The PDK used here is IHP SG13G2 with a modified .lib file: the timing, capacitance and power values were changed, while the .lef, .gds and wire RC files are unchanged. All results below are for the modified .lib, and differ from what the original PDK gives.

==> src/rtl/reflet_uart_loader.sv <==
// reflet_uart_loader: receives a framed, checksummed program over UART, writes it into instruction RAM,
// acks with 'K' or 'E', and holds the CPU in reset until an image loads cleanly.
module reflet_uart_loader #(
    parameter int clk_freq     = 1000000,
    parameter int baud_rate    = 9600,
    parameter int addr_size    = 7,
    parameter int program_size = 128,
    parameter int timeout_bits = 64
) (
    input  logic                 clk,
    input  logic                 reset,
    input  logic                 rx,
    output logic                 tx,
    output logic [addr_size-1:0] mem_addr,
    output logic [7:0]           mem_data,
    output logic                 mem_write_en,
    output logic                 cpu_reset,
    output logic                 busy,
    output logic                 error
);
    localparam int bit_period = clk_freq / baud_rate;
    localparam int cw = $clog2(bit_period);
    localparam int tmo_max = timeout_bits * bit_period;
    localparam int tw = $clog2(tmo_max + 1);
    localparam logic [cw-1:0] full_cnt = cw'(bit_period - 1);
    localparam logic [cw-1:0] half_cnt = cw'(bit_period / 2 - 1);
    localparam logic [tw-1:0] tmo_end = tw'(tmo_max);
    localparam logic [7:0] max_len = 8'(program_size);
    localparam logic [7:0] magic = 8'hA5;
    localparam logic [7:0] ack_ok = 8'h4B;
    localparam logic [7:0] ack_err = 8'h45;

    typedef enum logic [2:0] {IDLE, LENGTH, DATA, CHECK, ACK} state_t;

    state_t state;
    logic rx_s1, rx_s2, rx_prev, rx_on;
    logic [cw-1:0] rx_cnt, tx_cnt;
    logic [3:0] rx_bit, tx_bit;
    logic [7:0] rx_byte, len, cnt, sum;
    logic [8:0] tx_sh;
    logic [tw-1:0] tmo;
    logic valid;
    logic start_det, rx_stop, byte_ok, frame_err, in_xfer, len_bad, chk_done, chk_good, go_ack;

    always_comb begin
        start_det = !rx_on && rx_prev && !rx_s2;
        rx_stop   = rx_on && rx_cnt == '0 && rx_bit == 4'd9;
        byte_ok   = rx_stop && rx_s2;
        frame_err = rx_stop && !rx_s2;
        in_xfer   = state == LENGTH || state == DATA || state == CHECK;
        len_bad   = state == LENGTH && byte_ok && (rx_byte == '0 || rx_byte > max_len);
        chk_done  = state == CHECK && byte_ok;
        chk_good  = chk_done && rx_byte == sum;
        go_ack    = in_xfer && (frame_err || tmo == tmo_end || len_bad || chk_done);
    end

    // Bit 0 is the start bit (re-checked at mid-bit to reject glitches), 1..8 data, 9 stop.
    always_ff @(posedge clk or negedge reset) begin
        if (!reset) begin
            rx_s1   <= 1'b1;
            rx_s2   <= 1'b1;
            rx_prev <= 1'b1;
            rx_on   <= 1'b0;
            rx_cnt  <= '0;
            rx_bit  <= '0;
            rx_byte <= '0;
        end else begin
            rx_s1   <= rx;
            rx_s2   <= rx_s1;
            rx_prev <= rx_s2;
            if (start_det) begin
                rx_on  <= 1'b1;
                rx_cnt <= half_cnt;
                rx_bit <= '0;
            end else if (rx_on) begin
                if (rx_cnt != '0) begin
                    rx_cnt <= rx_cnt - 1'b1;
                end else begin
                    rx_cnt <= full_cnt;
                    rx_bit <= rx_bit + 4'd1;
                    if ((rx_bit == '0 && rx_s2) || rx_bit == 4'd9)
                        rx_on <= 1'b0;
                    else if (rx_bit != '0)
                        rx_byte <= {rx_s2, rx_byte[7:1]};
                end
            end
        end
    end

    always_ff @(posedge clk or negedge reset) begin
        if (!reset) begin
            state        <= IDLE;
            tx           <= 1'b1;
            tx_sh        <= '1;
            tx_cnt       <= '0;
            tx_bit       <= '0;
            mem_addr     <= '0;
            mem_data     <= '0;
            mem_write_en <= 1'b0;
            cpu_reset    <= 1'b0;
            busy         <= 1'b0;
            error        <= 1'b0;
            valid        <= 1'b0;
            len          <= '0;
            cnt          <= '0;
            sum          <= '0;
            tmo          <= '0;
        end else begin
            mem_write_en <= 1'b0;
            tmo <= (!in_xfer || start_det) ? '0 : tmo + 1'b1;
            if (go_ack) begin
                // Start bit goes out on the cycle right after the deciding event.
                state  <= ACK;
                error  <= !chk_good;
                valid  <= chk_good;
                tx     <= 1'b0;
                tx_sh  <= {1'b1, chk_good ? ack_ok : ack_err};
                tx_bit <= '0;
                tx_cnt <= full_cnt;
            end else begin
                case (state)
                    IDLE: if (byte_ok && rx_byte == magic) begin
                        state     <= LENGTH;
                        cpu_reset <= 1'b0;
                        busy      <= 1'b1;
                        error     <= 1'b0;
                        valid     <= 1'b0;
                        cnt       <= '0;
                        sum       <= '0;
                    end
                    LENGTH: if (byte_ok) begin
                        len   <= rx_byte;
                        state <= DATA;
                    end
                    DATA: if (byte_ok) begin
                        mem_addr     <= addr_size'(cnt);
                        mem_data     <= rx_byte;
                        mem_write_en <= 1'b1;
                        cnt          <= cnt + 8'd1;
                        sum          <= sum + rx_byte;
                        if (cnt + 8'd1 == len)
                            state <= CHECK;
                    end
                    ACK: if (tx_cnt != '0) begin
                        tx_cnt <= tx_cnt - 1'b1;
                    end else if (tx_bit == 4'd9) begin
                        state     <= IDLE;
                        busy      <= 1'b0;
                        cpu_reset <= valid;
                    end else begin
                        tx     <= tx_sh[0];
                        tx_sh  <= {1'b1, tx_sh[8:1]};
                        tx_bit <= tx_bit + 4'd1;
                        tx_cnt <= full_cnt;
                    end
                    default: ;
                endcase
            end
        end
    end
endmodule

==> config.mk <==
export PLATFORM = ihp-sg13g2
export DESIGN_NAME = reflet_uart_loader
export DESIGN_NICKNAME = d
export VERILOG_FILES = /design/src/rtl/reflet_uart_loader.sv
export SDC_FILE = /design/constraint.sdc
export NUM_CORES = 1
export LEC_CHECK = 0
export ABC_AREA = 1
export BUFFER_PORTS_ARGS = -buffer_cell sg13g2_buf_2
export CORE_MARGIN = 22
export CORE_UTILIZATION = 25
export DETAILED_ROUTE_END_ITERATION = 12
export LIB_FILES = /design/modified/sg13g2_stdcell_typ_1p20V_25C.lib
export PLACE_DENSITY = 0.43
export SLEW_MARGIN = 20
export SYNTH_ARGS = -nofsm -noshare
export SYNTH_HDL_FRONTEND = slang
export SYNTH_SLANG_ARGS = --single-unit
==> constraint.sdc <==
create_clock -name clk -period 2.2 [get_ports clk]
set_clock_uncertainty 0.15 [all_clocks]
set_input_delay 0.44 -clock clk [delete_from_list [all_inputs] [get_ports clk]]
set_output_delay 0.44 -clock clk [all_outputs]
set_load 0.02 [all_outputs]
==> ihp-sg13g2_excerpts/config.mk <==
# From ihp-sg13g2/config.mk (excerpt)
# The design's config.mk overrides what is set with ?=.
export DONT_USE_CELLS += \
sg13g2_lgcp_1 \
sg13g2_sighold \
sg13g2_slgcp_1 \
sg13g2_dfrbp_2
export IO_PLACER_V ?= Metal2
export IO_PLACER_H ?= Metal3
export MIN_ROUTING_LAYER    ?= Metal2
export MAX_ROUTING_LAYER    ?= Metal5
==> ihp-sg13g2_excerpts/tech.lef <==
# From ihp-sg13g2/lef/sg13g2_tech.lef (excerpt)
LAYER Metal2
  TYPE ROUTING ;
  DIRECTION VERTICAL ;
  PITCH 0.48 ;
  WIDTH 0.20 ;
END Metal2
LAYER Metal3
  TYPE ROUTING ;
  DIRECTION HORIZONTAL ;
  PITCH 0.42 ;
  WIDTH 0.20 ;
END Metal3
LAYER Metal4
  TYPE ROUTING ;
  DIRECTION VERTICAL ;
  PITCH 0.48 ;
  WIDTH 0.20 ;
END Metal4
LAYER Metal5
  TYPE ROUTING ;
  DIRECTION HORIZONTAL ;
  PITCH 0.42 ;
  WIDTH 0.20 ;
END Metal5
# From ihp-sg13g2/lef/sg13g2_stdcell.lef (excerpt)
SITE CoreSite
  CLASS CORE ;
  SIZE 0.48 BY 3.78 ;
END CoreSite
==> ihp-sg13g2_excerpts/setRC.tcl <==
# From ihp-sg13g2/setRC.tcl (excerpt)
# kohm/um and pF/um, for estimates until the routed wires are extracted.
set_layer_rc -layer Metal2 -resistance 2.53519E-03 -capacitance 1.69121E-04
set_layer_rc -layer Metal3 -resistance 1.54329E-03 -capacitance 1.82832E-04
set_layer_rc -layer Metal4 -resistance 6.31424E-04 -capacitance 1.66454E-04
set_layer_rc -layer Metal5 -resistance 6.84051E-04 -capacitance 8.57431E-05
set_wire_rc -signal -resistance 2.07259E-03 -capacitance 1.73072E-04
set_wire_rc -clock -resistance 2.48603E-03 -capacitance 1.44812E-04
==> ihp-sg13g2_excerpts/modified/cells.lib <==
/* modified .lib: these are not the original PDK's values */
/* Excerpt of the modified library that the flow read. Cells: for some kinds of gate, the type with
   the most total area after synthesis (run 1). It also covers part of the worst setup path after
   layout (run 1). Delay tables are given for some arcs of that path, cut to the rows and columns
   near its slews and loads. Further tables are examples, with their first few index points only.
   Other cells, attributes and tables are omitted. */
/* /design/modified/sg13g2_stdcell_typ_1p20V_25C.lib (modified) */
library (sg13g2_stdcell_typ_1p20V_25C) {
  delay_model : table_lookup;
  capacitive_load_unit (1,pf);
  leakage_power_unit : "1pW";
  time_unit : "1ns";
  voltage_unit : "1V";
  input_threshold_pct_fall : 50;
  input_threshold_pct_rise : 50;
  nom_voltage : 1.2;
  output_threshold_pct_fall : 50;
  output_threshold_pct_rise : 50;
  slew_lower_threshold_pct_fall : 20;
  slew_lower_threshold_pct_rise : 20;
  slew_upper_threshold_pct_fall : 80;
  slew_upper_threshold_pct_rise : 80;
  power_lut_template (POWER_7x7ds1) {
    variable_1 : input_transition_time;
    variable_2 : total_output_net_capacitance;
  }
  lu_table_template (TIMING_DELAY_7x7ds1) {
    variable_1 : input_net_transition;
    variable_2 : total_output_net_capacitance;
  }
  power_lut_template (passive_POWER_7x1ds1) {
    variable_1 : input_transition_time;
  }
  cell (sg13g2_a21oi_1) {
    area : 9.072;
    cell_leakage_power : 82.4234;
    pin (Y) {
      direction : "output";
      function : "!((A1*A2)+B1)";
      max_capacitance : 0.3;
      timing () {
        related_pin : "A1";
        timing_sense : negative_unate;
        timing_type : combinational;
        cell_rise (TIMING_DELAY_7x7ds1) {
          index_1 ("0.0186, 0.0966, 0.174");
          index_2 ("0.001, 0.0234");
          values ( \
            "0.0628597, 0.239462", \
            "0.0973481, 0.282957", \
            "0.116227, 0.319526" \
          );
        }
      }
    }
    pin (A1) {
      direction : "input";
      capacitance : 0.00241114;
      rise_capacitance : 0.00238874;
      fall_capacitance : 0.00243354;
    }
    pin (A2) {
      direction : "input";
      capacitance : 0.00243959;
      rise_capacitance : 0.00247666;
      fall_capacitance : 0.00240253;
    }
    pin (B1) {
      direction : "input";
      capacitance : 0.00230263;
      rise_capacitance : 0.00235904;
      fall_capacitance : 0.00224623;
    }
  }
  cell (sg13g2_and3_1) {
    area : 12.7008;
    cell_leakage_power : 70.3978;
    pin (X) {
      direction : "output";
      function : "(A*B*C)";
      max_capacitance : 0.3;
      timing () {
        related_pin : "A";
        timing_sense : positive_unate;
        timing_type : combinational;
        cell_rise (TIMING_DELAY_7x7ds1) {
          index_1 ("0.0186, 0.0966");
          index_2 ("0.001, 0.0234");
          values ( \
            "0.0988904, 0.182059", \
            "0.13387, 0.2176" \
          );
        }
      }
    }
    pin (A) {
      direction : "input";
      capacitance : 0.00202858;
      rise_capacitance : 0.00202288;
      fall_capacitance : 0.00203426;
    }
    pin (B) {
      direction : "input";
      capacitance : 0.00201153;
      rise_capacitance : 0.00204522;
      fall_capacitance : 0.00197783;
    }
    pin (C) {
      direction : "input";
      capacitance : 0.00201798;
      rise_capacitance : 0.00206129;
      fall_capacitance : 0.00197468;
    }
  }
  cell (sg13g2_buf_1) {
    area : 7.2576;
    cell_leakage_power : 84.9441;
    pin (X) {
      direction : "output";
      function : "A";
      max_capacitance : 0.3;
    }
    pin (A) {
      direction : "input";
      capacitance : 0.00187861;
      rise_capacitance : 0.00190297;
      fall_capacitance : 0.00185426;
    }
  }
  cell (sg13g2_buf_16) {
    area : 45.36;
    pin (X) {
      direction : "output";
      function : "A";
      max_capacitance : 4.8;
      timing () {
        related_pin : "A";
        timing_sense : positive_unate;
        timing_type : combinational;
        cell_fall (TIMING_DELAY_7x7ds1) {
          index_1 ("0.0186, 0.0966, 0.174");
          index_2 ("0.001, 0.3744");
          values ( \
            "0.068804, 0.14122", \
            "0.109171, 0.182998", \
            "0.135973, 0.212026" \
          );
        }
      }
    }
    pin (A) {
      direction : "input";
      capacitance : 0.0141514;
      rise_capacitance : 0.0143887;
      fall_capacitance : 0.0139141;
    }
  }
  cell (sg13g2_dfrbpq_1) {
    area : 48.9888;
    cell_leakage_power : 301.204;
    pin (Q) {
      direction : "output";
      function : "IQ";
      max_capacitance : 0.3;
    }
    pin (CLK) {
      direction : "input";
      capacitance : 0.00204956;
      rise_capacitance : 0.00219732;
      fall_capacitance : 0.00187718;
      internal_power () {
        rise_power (passive_POWER_7x1ds1) {
          index_1 ("0.0186, 0.0966, 0.174");
          values ( \
            "0.0086165, 0.00831519, 0.00833578" \
          );
        }
      }
    }
    pin (D) {
      direction : "input";
      capacitance : 0.00105052;
      rise_capacitance : 0.00104305;
      fall_capacitance : 0.00105799;
    }
    pin (RESET_B) {
      direction : "input";
      capacitance : 0.00376413;
      rise_capacitance : 0.00377148;
      fall_capacitance : 0.003758;
    }
    ff (IQ,IQN) {
      clear : "RESET_B'";
      clocked_on : "CLK";
      next_state : "D";
    }
  }
  cell (sg13g2_dfrbpq_2) {
    area : 50.8032;
    pin (Q) {
      direction : "output";
      function : "IQ";
      max_capacitance : 0.6;
      timing () {
        related_pin : "CLK";
        timing_sense : non_unate;
        timing_type : rising_edge;
        cell_fall (TIMING_DELAY_7x7ds1) {
          index_1 ("0.0186, 0.0966");
          index_2 ("0.001, 0.0468");
          values ( \
            "0.271877, 0.373545", \
            "0.333128, 0.434679" \
          );
        }
      }
    }
    pin (CLK) {
      direction : "input";
      capacitance : 0.0020565;
      rise_capacitance : 0.00220451;
      fall_capacitance : 0.00188383;
    }
    pin (D) {
      direction : "input";
      capacitance : 0.00105323;
      rise_capacitance : 0.00104586;
      fall_capacitance : 0.0010606;
    }
    pin (RESET_B) {
      direction : "input";
      capacitance : 0.00379673;
      rise_capacitance : 0.0038044;
      fall_capacitance : 0.00379035;
    }
    ff (IQ,IQN) {
      clear : "RESET_B'";
      clocked_on : "CLK";
      next_state : "D";
    }
  }
  cell (sg13g2_inv_1) {
    area : 5.4432;
    cell_leakage_power : 40.322;
    pin (Y) {
      direction : "output";
      function : "!(A)";
      max_capacitance : 0.3;
      internal_power () {
        related_pin : "A";
        rise_power (POWER_7x7ds1) {
          index_1 ("0.0186, 0.0966");
          index_2 ("0.001, 0.0234, 0.039");
          values ( \
            "0.001488, 0.00191348, 0.00190763", \
            "0.00148756, 0.00167663, 0.00175176" \
          );
        }
      }
    }
    pin (A) {
      direction : "input";
      capacitance : 0.00200722;
      rise_capacitance : 0.00204344;
      fall_capacitance : 0.001971;
    }
  }
  cell (sg13g2_inv_4) {
    area : 10.8864;
    pin (Y) {
      direction : "output";
      function : "!(A)";
      max_capacitance : 1.2;
      timing () {
        related_pin : "A";
        timing_sense : negative_unate;
        timing_type : combinational;
        cell_rise (TIMING_DELAY_7x7ds1) {
          index_1 ("0.0186, 0.0966");
          index_2 ("0.001, 0.0936");
          values ( \
            "0.0203862, 0.10298", \
            "0.0379005, 0.154725" \
          );
        }
      }
    }
    pin (A) {
      direction : "input";
      capacitance : 0.00785477;
      rise_capacitance : 0.00799561;
      fall_capacitance : 0.00771386;
    }
  }
  cell (sg13g2_nand2_1) {
    area : 7.2576;
    cell_leakage_power : 51.1847;
    pin (Y) {
      direction : "output";
      function : "!(A*B)";
      max_capacitance : 0.3;
      internal_power () {
        related_pin : "B";
        rise_power (POWER_7x7ds1) {
          index_1 ("0.0186, 0.0966");
          index_2 ("0.001, 0.0234, 0.039");
          values ( \
            "0.00163043, 0.00175375, 0.00173312", \
            "0.00150292, 0.00163996, 0.00164431" \
          );
        }
      }
    }
    pin (A) {
      direction : "input";
      capacitance : 0.00210673;
      rise_capacitance : 0.00213718;
      fall_capacitance : 0.00207628;
    }
    pin (B) {
      direction : "input";
      capacitance : 0.00217403;
      rise_capacitance : 0.0022601;
      fall_capacitance : 0.00208795;
    }
  }
  cell (sg13g2_nand2_2) {
    area : 10.8864;
    pin (Y) {
      direction : "output";
      function : "!(A*B)";
      max_capacitance : 0.6;
      timing () {
        related_pin : "A";
        timing_sense : negative_unate;
        timing_type : combinational;
        cell_fall (TIMING_DELAY_7x7ds1) {
          index_1 ("0.0186, 0.0966, 0.174");
          index_2 ("0.001, 0.0468");
          values ( \
            "0.0294245, 0.136196", \
            "0.0515841, 0.180078", \
            "0.064087, 0.218194" \
          );
        }
      }
    }
    pin (A) {
      direction : "input";
      capacitance : 0.00408188;
      rise_capacitance : 0.00414948;
      fall_capacitance : 0.00401429;
    }
    pin (B) {
      direction : "input";
      capacitance : 0.00417058;
      rise_capacitance : 0.00434519;
      fall_capacitance : 0.00399598;
    }
  }
  cell (sg13g2_nor2_2) {
    area : 10.8864;
    pin (Y) {
      direction : "output";
      function : "!(A+B)";
      max_capacitance : 0.3;
      timing () {
        related_pin : "B";
        timing_sense : negative_unate;
        timing_type : combinational;
        cell_rise (TIMING_DELAY_7x7ds1) {
          index_1 ("0.0186, 0.0966, 0.174");
          index_2 ("0.001, 0.0234, 0.039");
          values ( \
            "0.0378943, 0.121167, 0.176869", \
            "0.0629336, 0.162555, 0.219508", \
            "0.0758181, 0.197168, 0.259159" \
          );
        }
      }
    }
    pin (A) {
      direction : "input";
      capacitance : 0.00435249;
      rise_capacitance : 0.0043182;
      fall_capacitance : 0.00438678;
    }
    pin (B) {
      direction : "input";
      capacitance : 0.00420324;
      rise_capacitance : 0.00431334;
      fall_capacitance : 0.00409313;
    }
  }
  cell (sg13g2_nor3_1) {
    area : 9.072;
    cell_leakage_power : 68.4606;
    pin (Y) {
      direction : "output";
      function : "!(A+B+C)";
      max_capacitance : 0.3;
    }
    pin (A) {
      direction : "input";
      capacitance : 0.00225823;
      rise_capacitance : 0.0022276;
      fall_capacitance : 0.00228886;
    }
    pin (B) {
      direction : "input";
      capacitance : 0.00226669;
      rise_capacitance : 0.00225949;
      fall_capacitance : 0.00227391;
    }
    pin (C) {
      direction : "input";
      capacitance : 0.00217407;
      rise_capacitance : 0.00223214;
      fall_capacitance : 0.002116;
    }
  }
  cell (sg13g2_o21ai_1) {
    area : 9.072;
    cell_leakage_power : 54.4552;
    pin (Y) {
      direction : "output";
      function : "!((A1+A2)*B1)";
      max_capacitance : 0.3;
      timing () {
        related_pin : "A1";
        timing_sense : negative_unate;
        timing_type : combinational;
        cell_rise (TIMING_DELAY_7x7ds1) {
          index_1 ("0.0186, 0.0966");
          index_2 ("0.001, 0.0234");
          values ( \
            "0.124994, 0.418182", \
            "0.178301, 0.47878" \
          );
        }
      }
    }
    pin (A1) {
      direction : "input";
      capacitance : 0.00279839;
      rise_capacitance : 0.00287527;
      fall_capacitance : 0.0027215;
    }
    pin (A2) {
      direction : "input";
      capacitance : 0.0027727;
      rise_capacitance : 0.00292786;
      fall_capacitance : 0.00261754;
    }
    pin (B1) {
      direction : "input";
      capacitance : 0.00266399;
      rise_capacitance : 0.00273868;
      fall_capacitance : 0.0025893;
    }
  }
  cell (sg13g2_xnor2_1) {
    area : 14.5152;
    cell_leakage_power : 128.546;
    pin (Y) {
      direction : "output";
      function : "!(A^B)";
      max_capacitance : 0.3;
      timing () {
        related_pin : "A";
        timing_sense : non_unate;
        timing_type : combinational;
        cell_rise (TIMING_DELAY_7x7ds1) {
          index_1 ("0.0186, 0.0966, 0.174");
          index_2 ("0.001, 0.0234");
          values ( \
            "0.0718029, 0.246068", \
            "0.108158, 0.28853", \
            "0.130742, 0.325204" \
          );
        }
      }
    }
    pin (A) {
      direction : "input";
      capacitance : 0.00579044;
      rise_capacitance : 0.00582463;
      fall_capacitance : 0.00575626;
    }
    pin (B) {
      direction : "input";
      capacitance : 0.00524096;
      rise_capacitance : 0.0052629;
      fall_capacitance : 0.00521902;
    }
  }
}
# results with the modified .lib
After elaboration in Yosys (flattened, before gate mapping)
Index checks and enable logic that the tools add are counted.

cells by class
  muxes and demuxes = 55
  equality and inequality tests = 24
  magnitude comparators = 1
  bitwise gates (word level) = 4
  $add $sub $neg = 7
  reduce and logical (&&, ||, !) cells = 49

operators by type and width
  kind                                              count
  2-to-1 mux 7 bit                                  7
  2-to-1 mux 9 bit                                  4
  2-to-1 mux 4 bit                                  8
  case mux 8 bit (2 select lines)                   2
  2-to-1 mux 8 bit                                  3
  2-to-1 mux 3 bit                                  7
  2-to-1 mux 1 bit                                  20
  inequality test 3 bit, second input constant      6
  equality test 8 bit                               2
  inequality test 2 bit, second input constant      7
  nonzero test 7 bit                                2
  subtractor 7 x 1 -> 7 bit, second input constant  2
  adder 13 x 1 -> 13 bit, second input constant     1
  equality test 13 bit, second input constant       1
  logical AND 1 bit                                 13
  2-to-1 mux 13 bit                                 1
  case mux 3 bit (4 select lines)                   1
  nonzero test 2 bit                                6
  AND reduction 5 bit                               2
  AND reduction 3 bit                               3
  adder 4 x 1 -> 4 bit, second input constant       2
  adder 8 x 1 -> 8 bit, second input constant       1
  adder 8 bit                                       1
  equality test 4 bit, second input constant        2
  other kinds (19)                                  36

word-level totals
  bits in registers = 104
  logic and storage cells = 163

Longest topological paths before layout
Gate-level depths: netlist (run 1).

  depth after elaboration = 11
  depth in mapped cells = 21
  depth with buffers taken out = 18

Worst setup path before layout (run 1)
OpenSTA, ideal clock, no wires.

  path kind = flip-flop to flip-flop
  start = register rx_cnt[0]
  end = register cnt[0]
  setup time = 190 ps
  stages on the path, launching flop included = 21
  buffers on the path = 3
  period minus slack after synthesis = 1,944 ps
  arrival time = 1,604 ps
  slack = 256 ps
  cell sequence = dfrbpq_1 -> inv_4 -> nand3b_1 -> nor2_2 -> nand2_2 -> nor2_2 -> nand3_1 -> buf_4 -> inv_8 -> nand2_2 -> nor2_2 -> nand2_2 -> nand2_2 -> nand2_2 -> nand3_1 -> buf_8 -> nand2_2 -> inv_8 -> buf_16 -> nand2_2 -> nand2_1

on the way
  longest elaborated chain between the ends = 11
  elaborated cells between the ends (all ways) = 17
  those cells by class = 2 x eq/ne; 1 x bitwise; 14 x reduce/logical

RTL lines
  element                             RTL line  text
  from (decl)                         37        logic [cw-1:0] rx_cnt, tx_cnt;
  from (signal assigned)              73        rx_cnt <= half_cnt;
  from (signal assigned)              77        rx_cnt <= rx_cnt - 1'b1;
  from (signal assigned)              79        rx_cnt <= full_cnt;
  zero test 7 bit (*)                 47        rx_stop = rx_on && rx_cnt == '0 && rx_bit == 4'd9;
  logical AND 1 bit (*) (2 in a row)  47
  logical AND 1 bit                   48        byte_ok = rx_stop && rx_s2;
  logical AND 1 bit (2 in a row)      51        len_bad = state == LENGTH && byte_ok && (rx_byte == '0 || rx_byte > max_len);
  logical OR 1 bit (2 in a row)       54        go_ack = in_xfer && (frame_err || tmo == tmo_end || len_bad || chk_done);
  logical AND 1 bit                   54
  NOT 1 bit (no line)                 --
  AND reduction 4 bit (no line) (*)   --
  to (signal assigned)                139       cnt <= cnt + 8'd1;
  to (decl)                           39        logic [7:0] rx_byte, len, cnt, sum;

Mark *: on every way between the ends. The rest lies on a longest branch, timed or not.
A chain may end at the register's enable or synchronous reset.

Final worst setup path (run 1)
  start = register rx_cnt[0]
  end = register mem_data[5]

on the way
  longest elaborated chain between the ends = 11
  elaborated cells between the ends (all ways) = 14
  those cells by class = 1 x bitwise; 13 x reduce/logical

RTL lines
  element                             RTL line  text
  zero test 7 bit (*)                 47
  logical AND 1 bit (*) (2 in a row)  47
  logical AND 1 bit                   48
  logical AND 1 bit (2 in a row)      51
  logical OR 1 bit (2 in a row)       54
  logical AND 1 bit                   54
  NOT 1 bit (no line)                 --
  AND reduction 3 bit (no line) (*)   --
  to (signal assigned)                137       mem_data <= rx_byte;
  to (decl)                           15        output logic [7:0] mem_data,

Marks and branches as above.

Cells and area after synthesis (run 1), for the excerpt's cell types
instances and area
  cell              count  area (um2)
  dfrbpq_1          103    5,045.8
  nand2_1           231    1,676.5
  inv_1             71     386.5
  nor3_1            25     226.8
  nand2_2           18     196.0
  a21oi_1           16     145.2
  o21ai_1           16     145.2
  xnor2_1           10     145.2
  buf_1             11     79.8
  nor2_2            6      65.3
  buf_16            1      45.4
  inv_4             3      32.7
  and3_1            2      25.4
  other types (19)  152    1,505.9
  total             665    9,721.5

Slew, load and delay along the final worst setup path (run 1)
Loads are pin plus wire capacitance. Wire resistance can move a delay away from a plain table lookup.

launch
  path kind = flip-flop to flip-flop
  clock arrival at the launching flip-flop = 0.3039 ns

arcs
  cell      arc     edge in and out  input wire delay (ns)  input slew (ns)  load (pF)  arc delay (ns)  output arrival (ns)
  dfrbpq_2  CLK->Q  rise->fall       0.0000                 0.0303           0.0103     0.3018          0.6057
  inv_4     A->Y    fall->rise       0.0001                 0.0481           0.0095     0.0357          0.6415
  nand3b_1  C->Y    rise->fall       0.0001                 0.0271           0.0078     0.1105          0.7521
  nor2_2    B->Y    fall->rise       0.0001                 0.0936           0.0089     0.0970          0.8492
  nand2_2   A->Y    rise->fall       0.0001                 0.0788           0.0082     0.0658          0.9151
  nor2_2    B->Y    fall->rise       0.0001                 0.0484           0.0107     0.0861          1.0013
  nand3_1   B->Y    rise->fall       0.0001                 0.0782           0.0042     0.0989          1.1003
  buf_2     A->X    fall->fall       0.0000                 0.0672           0.0240     0.1252          1.2255
  inv_8     A->Y    fall->rise       0.0001                 0.0537           0.0149     0.0348          1.2605
  nand2_2   A->Y    rise->fall       0.0001                 0.0260           0.0082     0.0486          1.3092
  nor2_2    A->Y    fall->rise       0.0001                 0.0403           0.0145     0.1064          1.4156
  nand2_2   A->Y    rise->fall       0.0002                 0.0982           0.0094     0.0755          1.4913
  nand2_2   A->Y    fall->rise       0.0001                 0.0776           0.0094     0.0529          1.5443
  nand2_2   A->Y    rise->fall       0.0001                 0.0414           0.0168     0.0747          1.6191
  nand3_1   C->Y    fall->rise       0.0003                 0.0864           0.0163     0.1162          1.7356
  buf_8     A->X    rise->rise       0.0002                 0.0971           0.0666     0.1298          1.8656
  inv_16    A->Y    rise->fall       0.0017                 0.0518           0.0691     0.0463          1.9137
  buf_16    A->X    fall->fall       0.0014                 0.0309           0.0203     0.0789          1.9940
  nand2_2   A->Y    fall->rise       0.0002                 0.0220           0.0050     0.0287          2.0229
  nand2_1   B->Y    rise->fall       0.0000                 0.0511           0.0014     0.0499          2.0728

end of the path
  arrival time = 2.0728 ns
  data required time = 2.1731 ns
  slack = 0.1003 ns

# results with the modified .lib
==> summary.md, run 1 <==
| Metric | Value |
|---|---|
| DRC Markers | `0` |
| ANT cells | `0` |
| Max FO, Critical Path | `8` |
| Pre-Repair DR Iteration Count | `4` |
| GRT overflow | `0` |
| Slew margin rel. | `a little under 90%` |
| CTS Root Cell | `buf_8` |
| Worst min-delay path category | `primary input to flip-flop` |
| CTS tree | `done` |
| Top FF cell, synth | `dfrbpq_1` |
| Layout cell share with drive strength beyond 1 | `~18%` |
| Max Clk Rate | `476 MHz` |
| CP Data Arrival Time | `a little over 2 ns` |
| Worst path slowest cell | `dfrbpq_2` |
| Mapped Avg Cell Area | `roughly 15 um^2` |
| Crit path launch type | `flip-flop` |
| 1st-iter DRT viols | `153` |
| Initial antenna violation count | `0` |
| Max-fanout violation count | `1` |
| Register area share after synthesis | `between 50 and 60%` |
| Min Clock Period, post-route | `around 2.1 ns` |
| Setup crit start | `rx_cnt[0]` |
| Initial Util | `25.6%` |
| Crit-path cells | `inv_4 > nand3b_1 > nor2_2 > nand2_2 > nor2_2 > nand3_1 > buf_2 > inv_8 > nand2_2 > nor2_2 > nand2_2 > nand2_2 > nand2_2 > nand3_1 > buf_8 > inv_16 > buf_16 > nand2_2 > nand2_1` |
| WL final | `about 17 mm` |
| Core footprint | `~38000 um^2` |
| NumNets Final | `around 790` |
| I/O pin cnt | `23` |
| Final Cycle Share | `between 90% and 100%` |
| CTS Buf Count | `17` |
| Gpl congestion | `about 0.47` |
| Reg2reg path depth | `19` |
| CP max stage delay | `0.30 ns` |
| Final hold vios | `0` |
| Filler instances | `2537` |
| Antenna viol nets, final | `0` |
| Worst Path Required | `between 2 and 2.5 ns` |
| Placed Cells incl. Taps | `roughly 740` |
| Seq. cell area | `around 5000 um^2` |
| Vias in the first global route | `approximately 4500` |
| CTS clock-pin slew for the worst setup and hold paths | `0.03 ns` |
| Worst skew pair latency | `about 0.31 ns` |
| Hold Crit Endpoint | `rx_s1` |
| Failing checks | `max-fanout violations` |
| Post-CTS Hold Fix Bufs | `0` |
| Die width | `241 um` |
| Unrepaired setup endpoints after global routing | `true` |
| CP most frequent cell | `nand2_2` |
| Final HPWL DP | `~13 mm` |
| Vias | `4412` |
| Critical path type | `flip-flop to flip-flop` |
| Mean routed wirelength per cell | `22.0 um` |
| Syn Nets | `roughly 670` |
| Post-synthesis register bit count | `~100` |
| Largest net degree at the start of global routing | `17` |
| Worst Hold Slack | `0.123 ns` |
| Buffers on Ports | `22` |
| PwrDens | `between 300 and 400 nW/um^2` |
| Max-slew violation count | `0` |
| Critical path endpoint category | `flip-flop` |
| RR Endpoint | `mem_data[5]` |
| Height of the die | `approximately 240 um` |
| Final setup viols | `0` |
| Setup WS post-layout | `between 0.1 and 0.15 ns` |
| H-tree levels | `4` |
| Distinct cells, synth | `32` |
| DIE AREA | `around 58000 um^2` |
| Place WS | `-0.0424 ns` |
| Ys Warns | `1` |
| Clock sinks | `around 100` |
| Worst reg2reg startpoint | `rx_cnt[0]` |
| Synthesized area | `about 9700 um^2` |
| Multi-input gate area | `between 4000 and 5000 um^2` |
| CTS max path bufs | `2` |
| Num tapcells | `0` |
| Vias per cell | `about 5.6` |
| R2R Setup Slk | `0.10 ns` |
| Hold Startpoint | `rx` |
| Peak supply drop | `~4.7 mV` |
| Pleak | `between 1000 and 1500 nW` |
| Gr usage total | `under 10%` |
| Outcome | `finished with violations` |
| Fin cells | `between 700 and 800` |
| Synthesis-to-finish area growth | `19.9%` |
| Post-Syn Instances | `665` |
| First-pass GRT wire length | `27.9 mm` |
| WHS Path Cells | `2` |
| Worst Tran Pin Value | `~0.33 ns` |
| FP Rows | `about 50` |
| Max-Cap Viols | `0` |
cell usage after synthesis (all sizes together), types with 2 or more instances:
cell type / instances / share of area, %
nor3: 25 / 2.3
a21oi: 17 / 1.6
dfrbpq: 103 / 52
xnor2: 10 / 1.5
nor2b: 3 / 0.32
and3: 2 / 0.26
a21o: 2 / 0.26
nand3b: 5 / 0.65
a221oi: 3 / 0.45
nand4: 7 / 0.78
xor2: 7 / 1.0
o21ai: 16 / 1.5
nand3: 41 / 3.8
buf: 21 / 2.6
nor4: 7 / 0.78
nor2: 37 / 3.0
nand2b: 30 / 2.8
inv: 78 / 4.9
nand2: 249 / 19
sequential cells by signal (all words and copies together) (netlist names), 3 cells and up:
signal	flops
cnt	8
len	8
mem_addr	7
mem_data	8
rx_bit	4
rx_byte	8
rx_cnt	7
state	3
sum	8
tmo	13
tx_bit	4
tx_cnt	7
tx_sh	8
cell usage in the layout, fill, tap and decap left out, types with 2 or more instances in the layout:
master,count
nor4_1,7
buf_8,10
inv_2,3
xnor2_1,10
a21oi_1,16
a221oi_1,3
xor2_1,7
dfrbpq_1,102
buf_16,19
and3_1,2
inv_4,2
nor3_1,24
a21o_1,2
nand4_1,7
nand3b_1,5
inv_1,69
buf_2,41
nor2_1,27
nand2b_1,30
nand2_2,46
buf_1,77
nor2b_1,2
nand2_1,203
nand3_1,41
nor2_2,10
inv_8,3
o21ai_1,16
critical path: cells and delay by family, from the launching register on:
family        cells  cell delay (ns)
simple gates     13             1.03
buf+inv           6             0.46
flops             1             0.30
cells by family after synthesis:
family                    count (synthesis)  synth area share [%]
xor gates and xnor gates                 17                  2.54
DFF                                     103                  51.9
AOI/OAI and AO/OA                        39                  3.96
and+or+nand+nor                         407                  34.1
buffers and inverters                    99                  7.50
stage by stage:
step | setup TNS, ns | power [W] | instance area (um^2) | util (%)
floorplan | 0 | 0.00238 | 9720 | -
global placement | 0 | 0.00249 | 10200 | 26.9
detailed placement | -0.240 | 0.00250 | 10200 | 26.9
CTS | 0 | 0.00390 | 11100 | 29.2
global route | -2.03 | 0.00405 | 11700 | 30.7
finish | 0 | 0.00387 | 11700 | 30.7
what timing repair did:
action / CTS / global route
setup buffers: 3 / 24
pin swaps: 1 / 16
endpoints found under the setup margin: 18 / 56
resized for setup: 3 / 69
how the worst max path moves through the flow:
stage / end / cells after the start / slack (ns)
CTS: mem_data[0] / 19 / 0.01
finish: mem_data[5] / 19 / 0.10
global route: sum[4] / 19 / -0.07
detailed placement: mem_data[6] / 18 / -0.04
floorplan: cnt[0] / 20 / 0.26
global placement: mem_data[3] / 18 / 0.03
power breakdown:
part,switching [W],internal [W]
Clock,0.000484,0.000896
Sequential,0.0000443,0.00210
Combinational,0.000201,0.000145
Total,0.000729,0.00314
routing by layer:
| layer | vias to the layer above | global-route usage (%) | wire (um) |
|---|---|---|---|
| Metal5 | - | 0 | 6 |
| Metal4 | 2 | 0.0900 | 181 |
| Metal3 | 47 | 6.83 | 7660 |
| Metal2 | 1945 | 10.0 | 9560 |
| Metal1 | 2418 | - | - |
layout make-up:
cell class / count / share of cell area [%]
Inverter: 78 / 4.36
Clock buffer: 26 / 7.13
Timing Repair Buffer: 121 / 10.3
Multi-Input combinational cell: 463 / 34.9
Sequential cell: 103 / 43.3
Power figures use the tool's default switching activity.
==> run 2, diff against run 1 <==
==> constraint.sdc (replaced) <==
create_clock -name clk -period 2.2 [get_ports clk]
set_clock_uncertainty 0.15 [all_clocks]
set_input_delay 0.11 -clock clk [delete_from_list [all_inputs] [get_ports clk]]
set_output_delay 0.11 -clock clk [all_outputs]
set_load 0.02 [all_outputs]
# results with the modified .lib
==> summary.md, run 2 (synthesis results as in run 1) <==
| Metric | Value |
|---|---|
| Pre-Repair DR Iteration Count | `4 (unchanged)` |
| Min Clock Period, post-route | `2.12 ns (+0.0167 ns)` |
| Synthesis-to-finish area growth | `20.6%` |
| Final setup viols | `0 (unchanged)` |
| FP Rows | `51 (unchanged)` |
| Vias in the first global route | `4548 (+0.38%)` |
| Max FO, Critical Path | `6 (-2)` |
| Worst Tran Pin Value | `0.315 ns (-0.0109 ns)` |
| Final Cycle Share | `96.2% (+0.76 points)` |
| WHS Path Cells | `0 (-2)` |
| R2R Setup Slk | `0.08 ns (-0.02 ns)` |
| GRT overflow | `0 (unchanged)` |
| CP Data Arrival Time | `2.09 ns (+0.02 ns)` |
| Overall power | `0.00386 W (-0.23%)` |
| Crit-path cells | `inv_4 > nand3b_1 > nor2_2 > nand2_2 > nor2_2 > nand3_1 > buf_2 > inv_8 > nand2_2 > nor2_2 > nand2_2 > nand2_2 > nand2_2 > nand3_1 > nand2_2 > inv_8 > buf_8 > nand2_2 > nand2_1` |
| Place WS | `-0.0919 ns (-0.0495 ns)` |
| Hold Startpoint | `rx_s1` |
| PwrDens | `330 nW/um^2 (-0.85%)` |
| First-pass GRT wire length | `28.2 mm (+1.1%)` |
| Height of the die | `241 um (unchanged)` |
| Core Util, Final | `30.9% (+0.19 points)` |
| Critical path endpoint category | `flip-flop` |
| Outcome | `finished with violations` |
| Highest-count cells in the layout ignoring fill and taps | `185 x nand2_1, 101 x dfrbpq_1, 69 x inv_1` |
| ANT cells | `0 (unchanged)` |
| CTS Buf Count | `17 (unchanged)` |
| Peak supply drop | `10.2 mV (+120%)` |
| Max-fanout violation count | `1 (unchanged)` |
| Setup WS post-layout | `0.0836 ns (-0.0167 ns)` |
| CTS tree | `done` |
| Filler instances | `2524 (-0.51%)` |
| Vias | `4348 (-1.5%)` |
| RR Endpoint | `cnt[2]` |
| CP most frequent cell | `nand2_2` |
| Post-layout instance area | `11700 um^2 (+0.62%)` |
| Worst path slowest cell | `dfrbpq_2` |
| Gpl congestion | `0.467 (-0.68%)` |
| Max Used Layer | `Metal4` |
| DRT Metal2 WL | `9.65 mm (+0.95%)` |
| Initial antenna violation count | `0 (unchanged)` |
| Reg2reg path depth | `19 (unchanged)` |
| Num tapcells | `0 (unchanged)` |
| Critical path type | `flip-flop to flip-flop` |
| 1st-iter DRT viols | `179 (+17%)` |
| Worst min-delay path category | `flip-flop to flip-flop` |
| Buffers on Ports | `22 (unchanged)` |
| Delay-heaviest family, CP | `simple AND/OR/NAND/NOR gates` |
| CTS max path bufs | `2 (unchanged)` |
| Max Clk Rate | `473 MHz (-0.79%)` |
| DRC Markers | `0 (unchanged)` |
| Antenna viol nets, final | `0 (unchanged)` |
| Crit path launch type | `flip-flop` |
| DIE AREA | `58200 um^2 (unchanged)` |
| WL final | `17.6 mm (+0.98%)` |
| I/O pin cnt | `23 (unchanged)` |
| Gr usage total | `4.14% (about the same)` |
| Die width | `241 um (unchanged)` |
| Final hold vios | `0 (unchanged)` |
| CP max stage delay | `0.31 ns (about the same)` |
| NumNets Final | `781 (-0.76%)` |
| Hold Crit Endpoint | `rx_s2` |
| Initial Util | `25.6% (unchanged)` |
| Metal3 wire length | `7.63 mm (-0.35%)` |
| Core footprint | `37900 um^2 (unchanged)` |
| Max-Cap Viols | `0 (unchanged)` |
| Worst reg2reg startpoint | `rx_cnt[0]` |
| Failing checks | `max-fanout violations` |
| H-tree levels | `4 (unchanged)` |
| Slew margin rel. | `87.4% (+0.43 points)` |
| Max-slew violation count | `0 (unchanged)` |
| Commonest non-fill, non-tap cell in the layout | `nand2_1` |
| Pleak | `1220 nW (-0.22%)` |
| Largest reg by FF count | `tmo` |
| Buf/Inv on CP | `5 (-1)` |
| Worst skew pair latency | `0.31 ns (about the same)` |
| Worst Path Required | `2.17 ns (about the same)` |
| Layout cell share with drive strength beyond 1 | `20.8% (+3.2 points)` |
| CTS clock-pin slew for the worst setup and hold paths | `0.03 ns (about the same)` |
| Mean routed wirelength per cell | `22.4 um (+1.8%)` |
| CTS Root Cell | `buf_8` |
| Seq. cell area | `5050 um^2 (about the same)` |
| Flip-flop count of the largest register after layout | `13 (unchanged)` |
| Largest net degree at the start of global routing | `17 (unchanged)` |
| Placed Area | `10200 um^2 (-0.27%)` |
| Multi-input gate area | `4150 um^2 (+1.9%)` |
| Final HPWL DP | `13.5 mm (+0.58%)` |
| Routed wl Metal4 | `295 um (+63%)` |
| Unrepaired setup endpoints after global routing | `true` |
| Clock sinks | `103 (unchanged)` |
| Vias per cell | `5.54 (-0.70%)` |
-- run 2: what timing repair did --
action,4_1_cts,5_1_grt
gates cloned,0,0
hold buffers,2,0
setup buffers,1,21
gates resized for setup,3,94
setup endpoints to repair,25,63
hold endpoints to repair,4,0
pin swaps,1,15
-- run 2: power breakdown --
part           switching, W  internal, W
registers         0.0000434      0.00210
logic              0.000206     0.000145
clock network      0.000472     0.000896
total              0.000721      0.00314
-- run 2: worst register-to-register path: cells and delay by family (launching register included) --
family                 cells  stage delay [ns]
DFF                        1             0.31
and+or+nand+nor           14             1.14
buffers and inverters      5             0.34
-- run 2: worst max-delay path by stage --
stage	start	endpoint	slack [ns]	depth (start not counted)
finish	rx_cnt[0]	cnt[2]	0.08	19
global route	rx_cnt[0]	mem_data[0]	-0.07	19
CTS	rx_cnt[0]	mem_data[5]	0.008	17
detailed placement	rx_cnt[0]	mem_data[4]	-0.09	15
global placement	rx_cnt[0]	mem_addr[0]	-0.03	17
floorplan	rx_cnt[0]	cnt[0]	0.26	20
-- run 2: metrics by stage --
step / hold slack (ns) / instances / setup TNS [ns]
2_1_floorplan: 0.0356 / 665 / 0
3_3_place_gp: 0.110 / 736 / -0.221
3_5_place_dp: 0.105 / 736 / -1.17
4_1_cts: 0.173 / 765 / 0
5_1_grt: 0.178 / 785 / -1.99
6_report: 0.170 / 785 / 0
-- run 2: cell type report --
| class | count | area share, % |
|---|---|---|
| multi-input cells | 463 | 35.4 |
| clock buffers | 26 | 7.09 |
| repair buffers | 115 | 10.2 |
| flip-flops and latches | 103 | 43.1 |
| inverters | 78 | 4.33 |
-- run 2: layer usage --
| metal | global-route usage, % | vias to the layer above |
|---|---|---|
| Metal5 | 0 | - |
| Metal4 | 0 | 0 |
| Metal3 | 6.81 | 41 |
| Metal2 | 10.1 | 1907 |
| Metal1 | - | 2400 |
==> run 3, diff against run 2 <==
--- a/config.mk
+++ b/config.mk
@@ -11,7 +11,6 @@
 export CORE_UTILIZATION = 25
 export DETAILED_ROUTE_END_ITERATION = 12
 export LIB_FILES = /design/modified/sg13g2_stdcell_typ_1p20V_25C.lib
-export PLACE_DENSITY = 0.43
 export SLEW_MARGIN = 20
 export SYNTH_ARGS = -nofsm -noshare
 export SYNTH_HDL_FRONTEND = slang
# results with the modified .lib
==> summary.md, run 3 (synthesis results as in run 1) <==
| Metric | Value |
|---|---|
| Vias in the first global route | `4327 (-4.9%)` |
| Worst Path Required | `2.16 ns (about the same)` |
| FP Rows | `51 (unchanged)` |
| Gr usage total | `3.90% (-0.24 points)` |
| Max FO, Critical Path | `5 (-1)` |
| Min Clock Period, post-route | `2.15 ns (+0.0348 ns)` |
| DIE AREA | `58200 um^2 (unchanged)` |
| Highest-count cells in the layout ignoring fill and taps | `189 x nand2_1, 100 x dfrbpq_1, 68 x inv_1` |
| Slew margin rel. | `88.5% (+1.0 points)` |
| Worst Tran Pin Value | `0.290 ns (-0.0258 ns)` |
| Mean routed wirelength per cell | `21.8 um (-2.7%)` |
| Final Cycle Share | `97.8% (+1.6 points)` |
| Max-Cap Viols | `0 (unchanged)` |
| Max-slew violation count | `0 (unchanged)` |
| Antenna viol nets, final | `0 (unchanged)` |
| 1st-iter DRT viols | `185 (+3.4%)` |
| Synthesis-to-finish area growth | `19.6%` |
| I/O pin cnt | `23 (unchanged)` |
| DRC Markers | `0 (unchanged)` |
| Critical path endpoint category | `flip-flop` |
| Vias per cell | `5.58 (+0.70%)` |
| Overall power | `0.00387 W (about the same)` |
| GRT overflow | `0 (unchanged)` |
| Largest net degree at the start of global routing | `17 (unchanged)` |
| Critical path type | `flip-flop to flip-flop` |
| Post-layout instance area | `11600 um^2 (-0.84%)` |
| Pre-Repair DR Iteration Count | `4 (unchanged)` |
| Core footprint | `37900 um^2 (unchanged)` |
| Final setup viols | `0 (unchanged)` |
| Crit path launch type | `flip-flop` |
| Outcome | `finished with violations` |
| Final hold vios | `0 (unchanged)` |
| Gpl congestion | `0.468 (+0.19%)` |
| Die width | `241 um (unchanged)` |
| Largest reg by FF count | `tmo` |
| CTS tree | `done` |
| Core Util, Final | `30.7% (-0.26 points)` |
| WL final | `17.0 mm (-3.2%)` |
| CTS Buf Count | `17 (unchanged)` |
| Initial antenna violation count | `0 (unchanged)` |
| Final HPWL DP | `12.6 mm (-6.2%)` |
| NumNets Final | `777 (-0.51%)` |
| Setup WS post-layout | `0.0488 ns (-0.0348 ns)` |
| Commonest non-fill, non-tap cell in the layout | `nand2_1` |
| Num tapcells | `0 (unchanged)` |
| Metal3 wire length | `7.52 mm (-1.5%)` |
| Height of the die | `241 um (unchanged)` |
| Worst skew pair latency | `0.31 ns (about the same)` |
| Worst min-delay path category | `primary input to async pin` |
| Place WS | `0.0256 ns (+0.118 ns)` |
| Layout cell share with drive strength beyond 1 | `19.7% (-1.0 points)` |
| Flip-flop count of the largest register after layout | `13 (unchanged)` |
| Vias | `4356 (+0.18%)` |
| Peak supply drop | `5.92 mV (-42%)` |
| DRT Metal2 WL | `9.21 mm (-4.5%)` |
| CTS max path bufs | `2 (unchanged)` |
| Pleak | `1220 nW (+0.40%)` |
| ANT cells | `0 (unchanged)` |
| Max Clk Rate | `465 MHz (-1.6%)` |
| Routed wl Metal4 | `287 um (-2.7%)` |
| Unrepaired setup endpoints after global routing | `true` |
| Buffers on Ports | `22 (unchanged)` |
| Initial Util | `25.6% (unchanged)` |
| CP Data Arrival Time | `2.11 ns (+0.02 ns)` |
| PwrDens | `332 nW/um^2 (+0.85%)` |
| CTS Root Cell | `buf_8` |
| Fin cells | `781 (-0.51%)` |
| Max-fanout violation count | `1 (unchanged)` |
| H-tree levels | `4 (unchanged)` |
| CTS clock-pin slew for the worst setup and hold paths | `0.03 ns (about the same)` |
| Failing checks | `max-fanout violations` |
| Placed Cells incl. Taps | `730 (-0.82%)` |
| First-pass GRT wire length | `26.8 mm (-5.2%)` |
| Placed Area | `10100 um^2 (-0.41%)` |
| Clock sinks | `103 (unchanged)` |
[run 3: what timing repair did]
action | CTS | global route
gates resized for setup | 1 | 86
setup endpoints to repair | 2 | 53
endpoints found under the hold margin | 1 | 0
hold buffers | 1 | 0
gates cloned | 0 | 0
setup buffers | 0 | 24
pin swaps | 0 | 14
[run 3: where the power goes]
part	internal, W	switching (W)
clock	0.000896	0.000474
sequential	0.00210	0.0000392
combinational	0.000148	0.000202
total	0.00315	0.000715
[run 3: per-stage QoR]
stage | TNS (ns) | hold WS, ns
after global routing | -2.61 | 0.0864
after global placement | 0 | 0.115
final | 0 | 0.104
after detailed placement | 0 | 0.119
after CTS | 0 | 0.101
after floorplan | 0 | 0.0356
[run 3: final cells by class]
cell class,instances,area (um^2)
Inverter,78,494
Timing Repair Buffer,111,1130
Multi-Input combinational cell,463,4120
Sequential cell,103,5050
Fill cell,2506,26300
Clock buffer,26,831
[run 3: final timing paths]
path | endpoint | cells after the start | slack (ns) | from
setup / recovery | tx_sh[2] | 19 | 0.05 | rx_cnt[0]
hold / removal | mem_addr[1] | 2 | 0.10 | reset
setup reg to reg | tx_sh[2] | 19 | 0.05 | rx_cnt[0]
hold reg to reg | rx_s2 | 0 | 0.17 | rx_s1
max in group asynchronous | tmo[4] | 4 | 1.21 | reset
min in group clk | rx_s2 | 0 | 0.17 | rx_s1
[run 3: critical path: stages, from the launching register on]
cell and delay (ns):
dfrbpq_2 0.30, inv_4 0.03, nand3b_1 0.13, nor2_2 0.11, nand2_2 0.07, nor2_2 0.10, nand3_1 0.10, buf_2 0.13
inv_8 0.04, nand2_2 0.05, nor2_2 0.11, nand2_2 0.07, nand2_2 0.05, nand2_2 0.07, buf_8 0.11, buf_8 0.08
buf_2 0.08, nand2b_1 0.04, nand3_1 0.09, nand2_1 0.05
[run 3: metal layers]
metal / share of wire [%] / track usage, %
Metal2: 54 / 9.24
Metal3: 44 / 6.60
Metal4: 1.7 / 0.0525
Metal5: 0 / 0
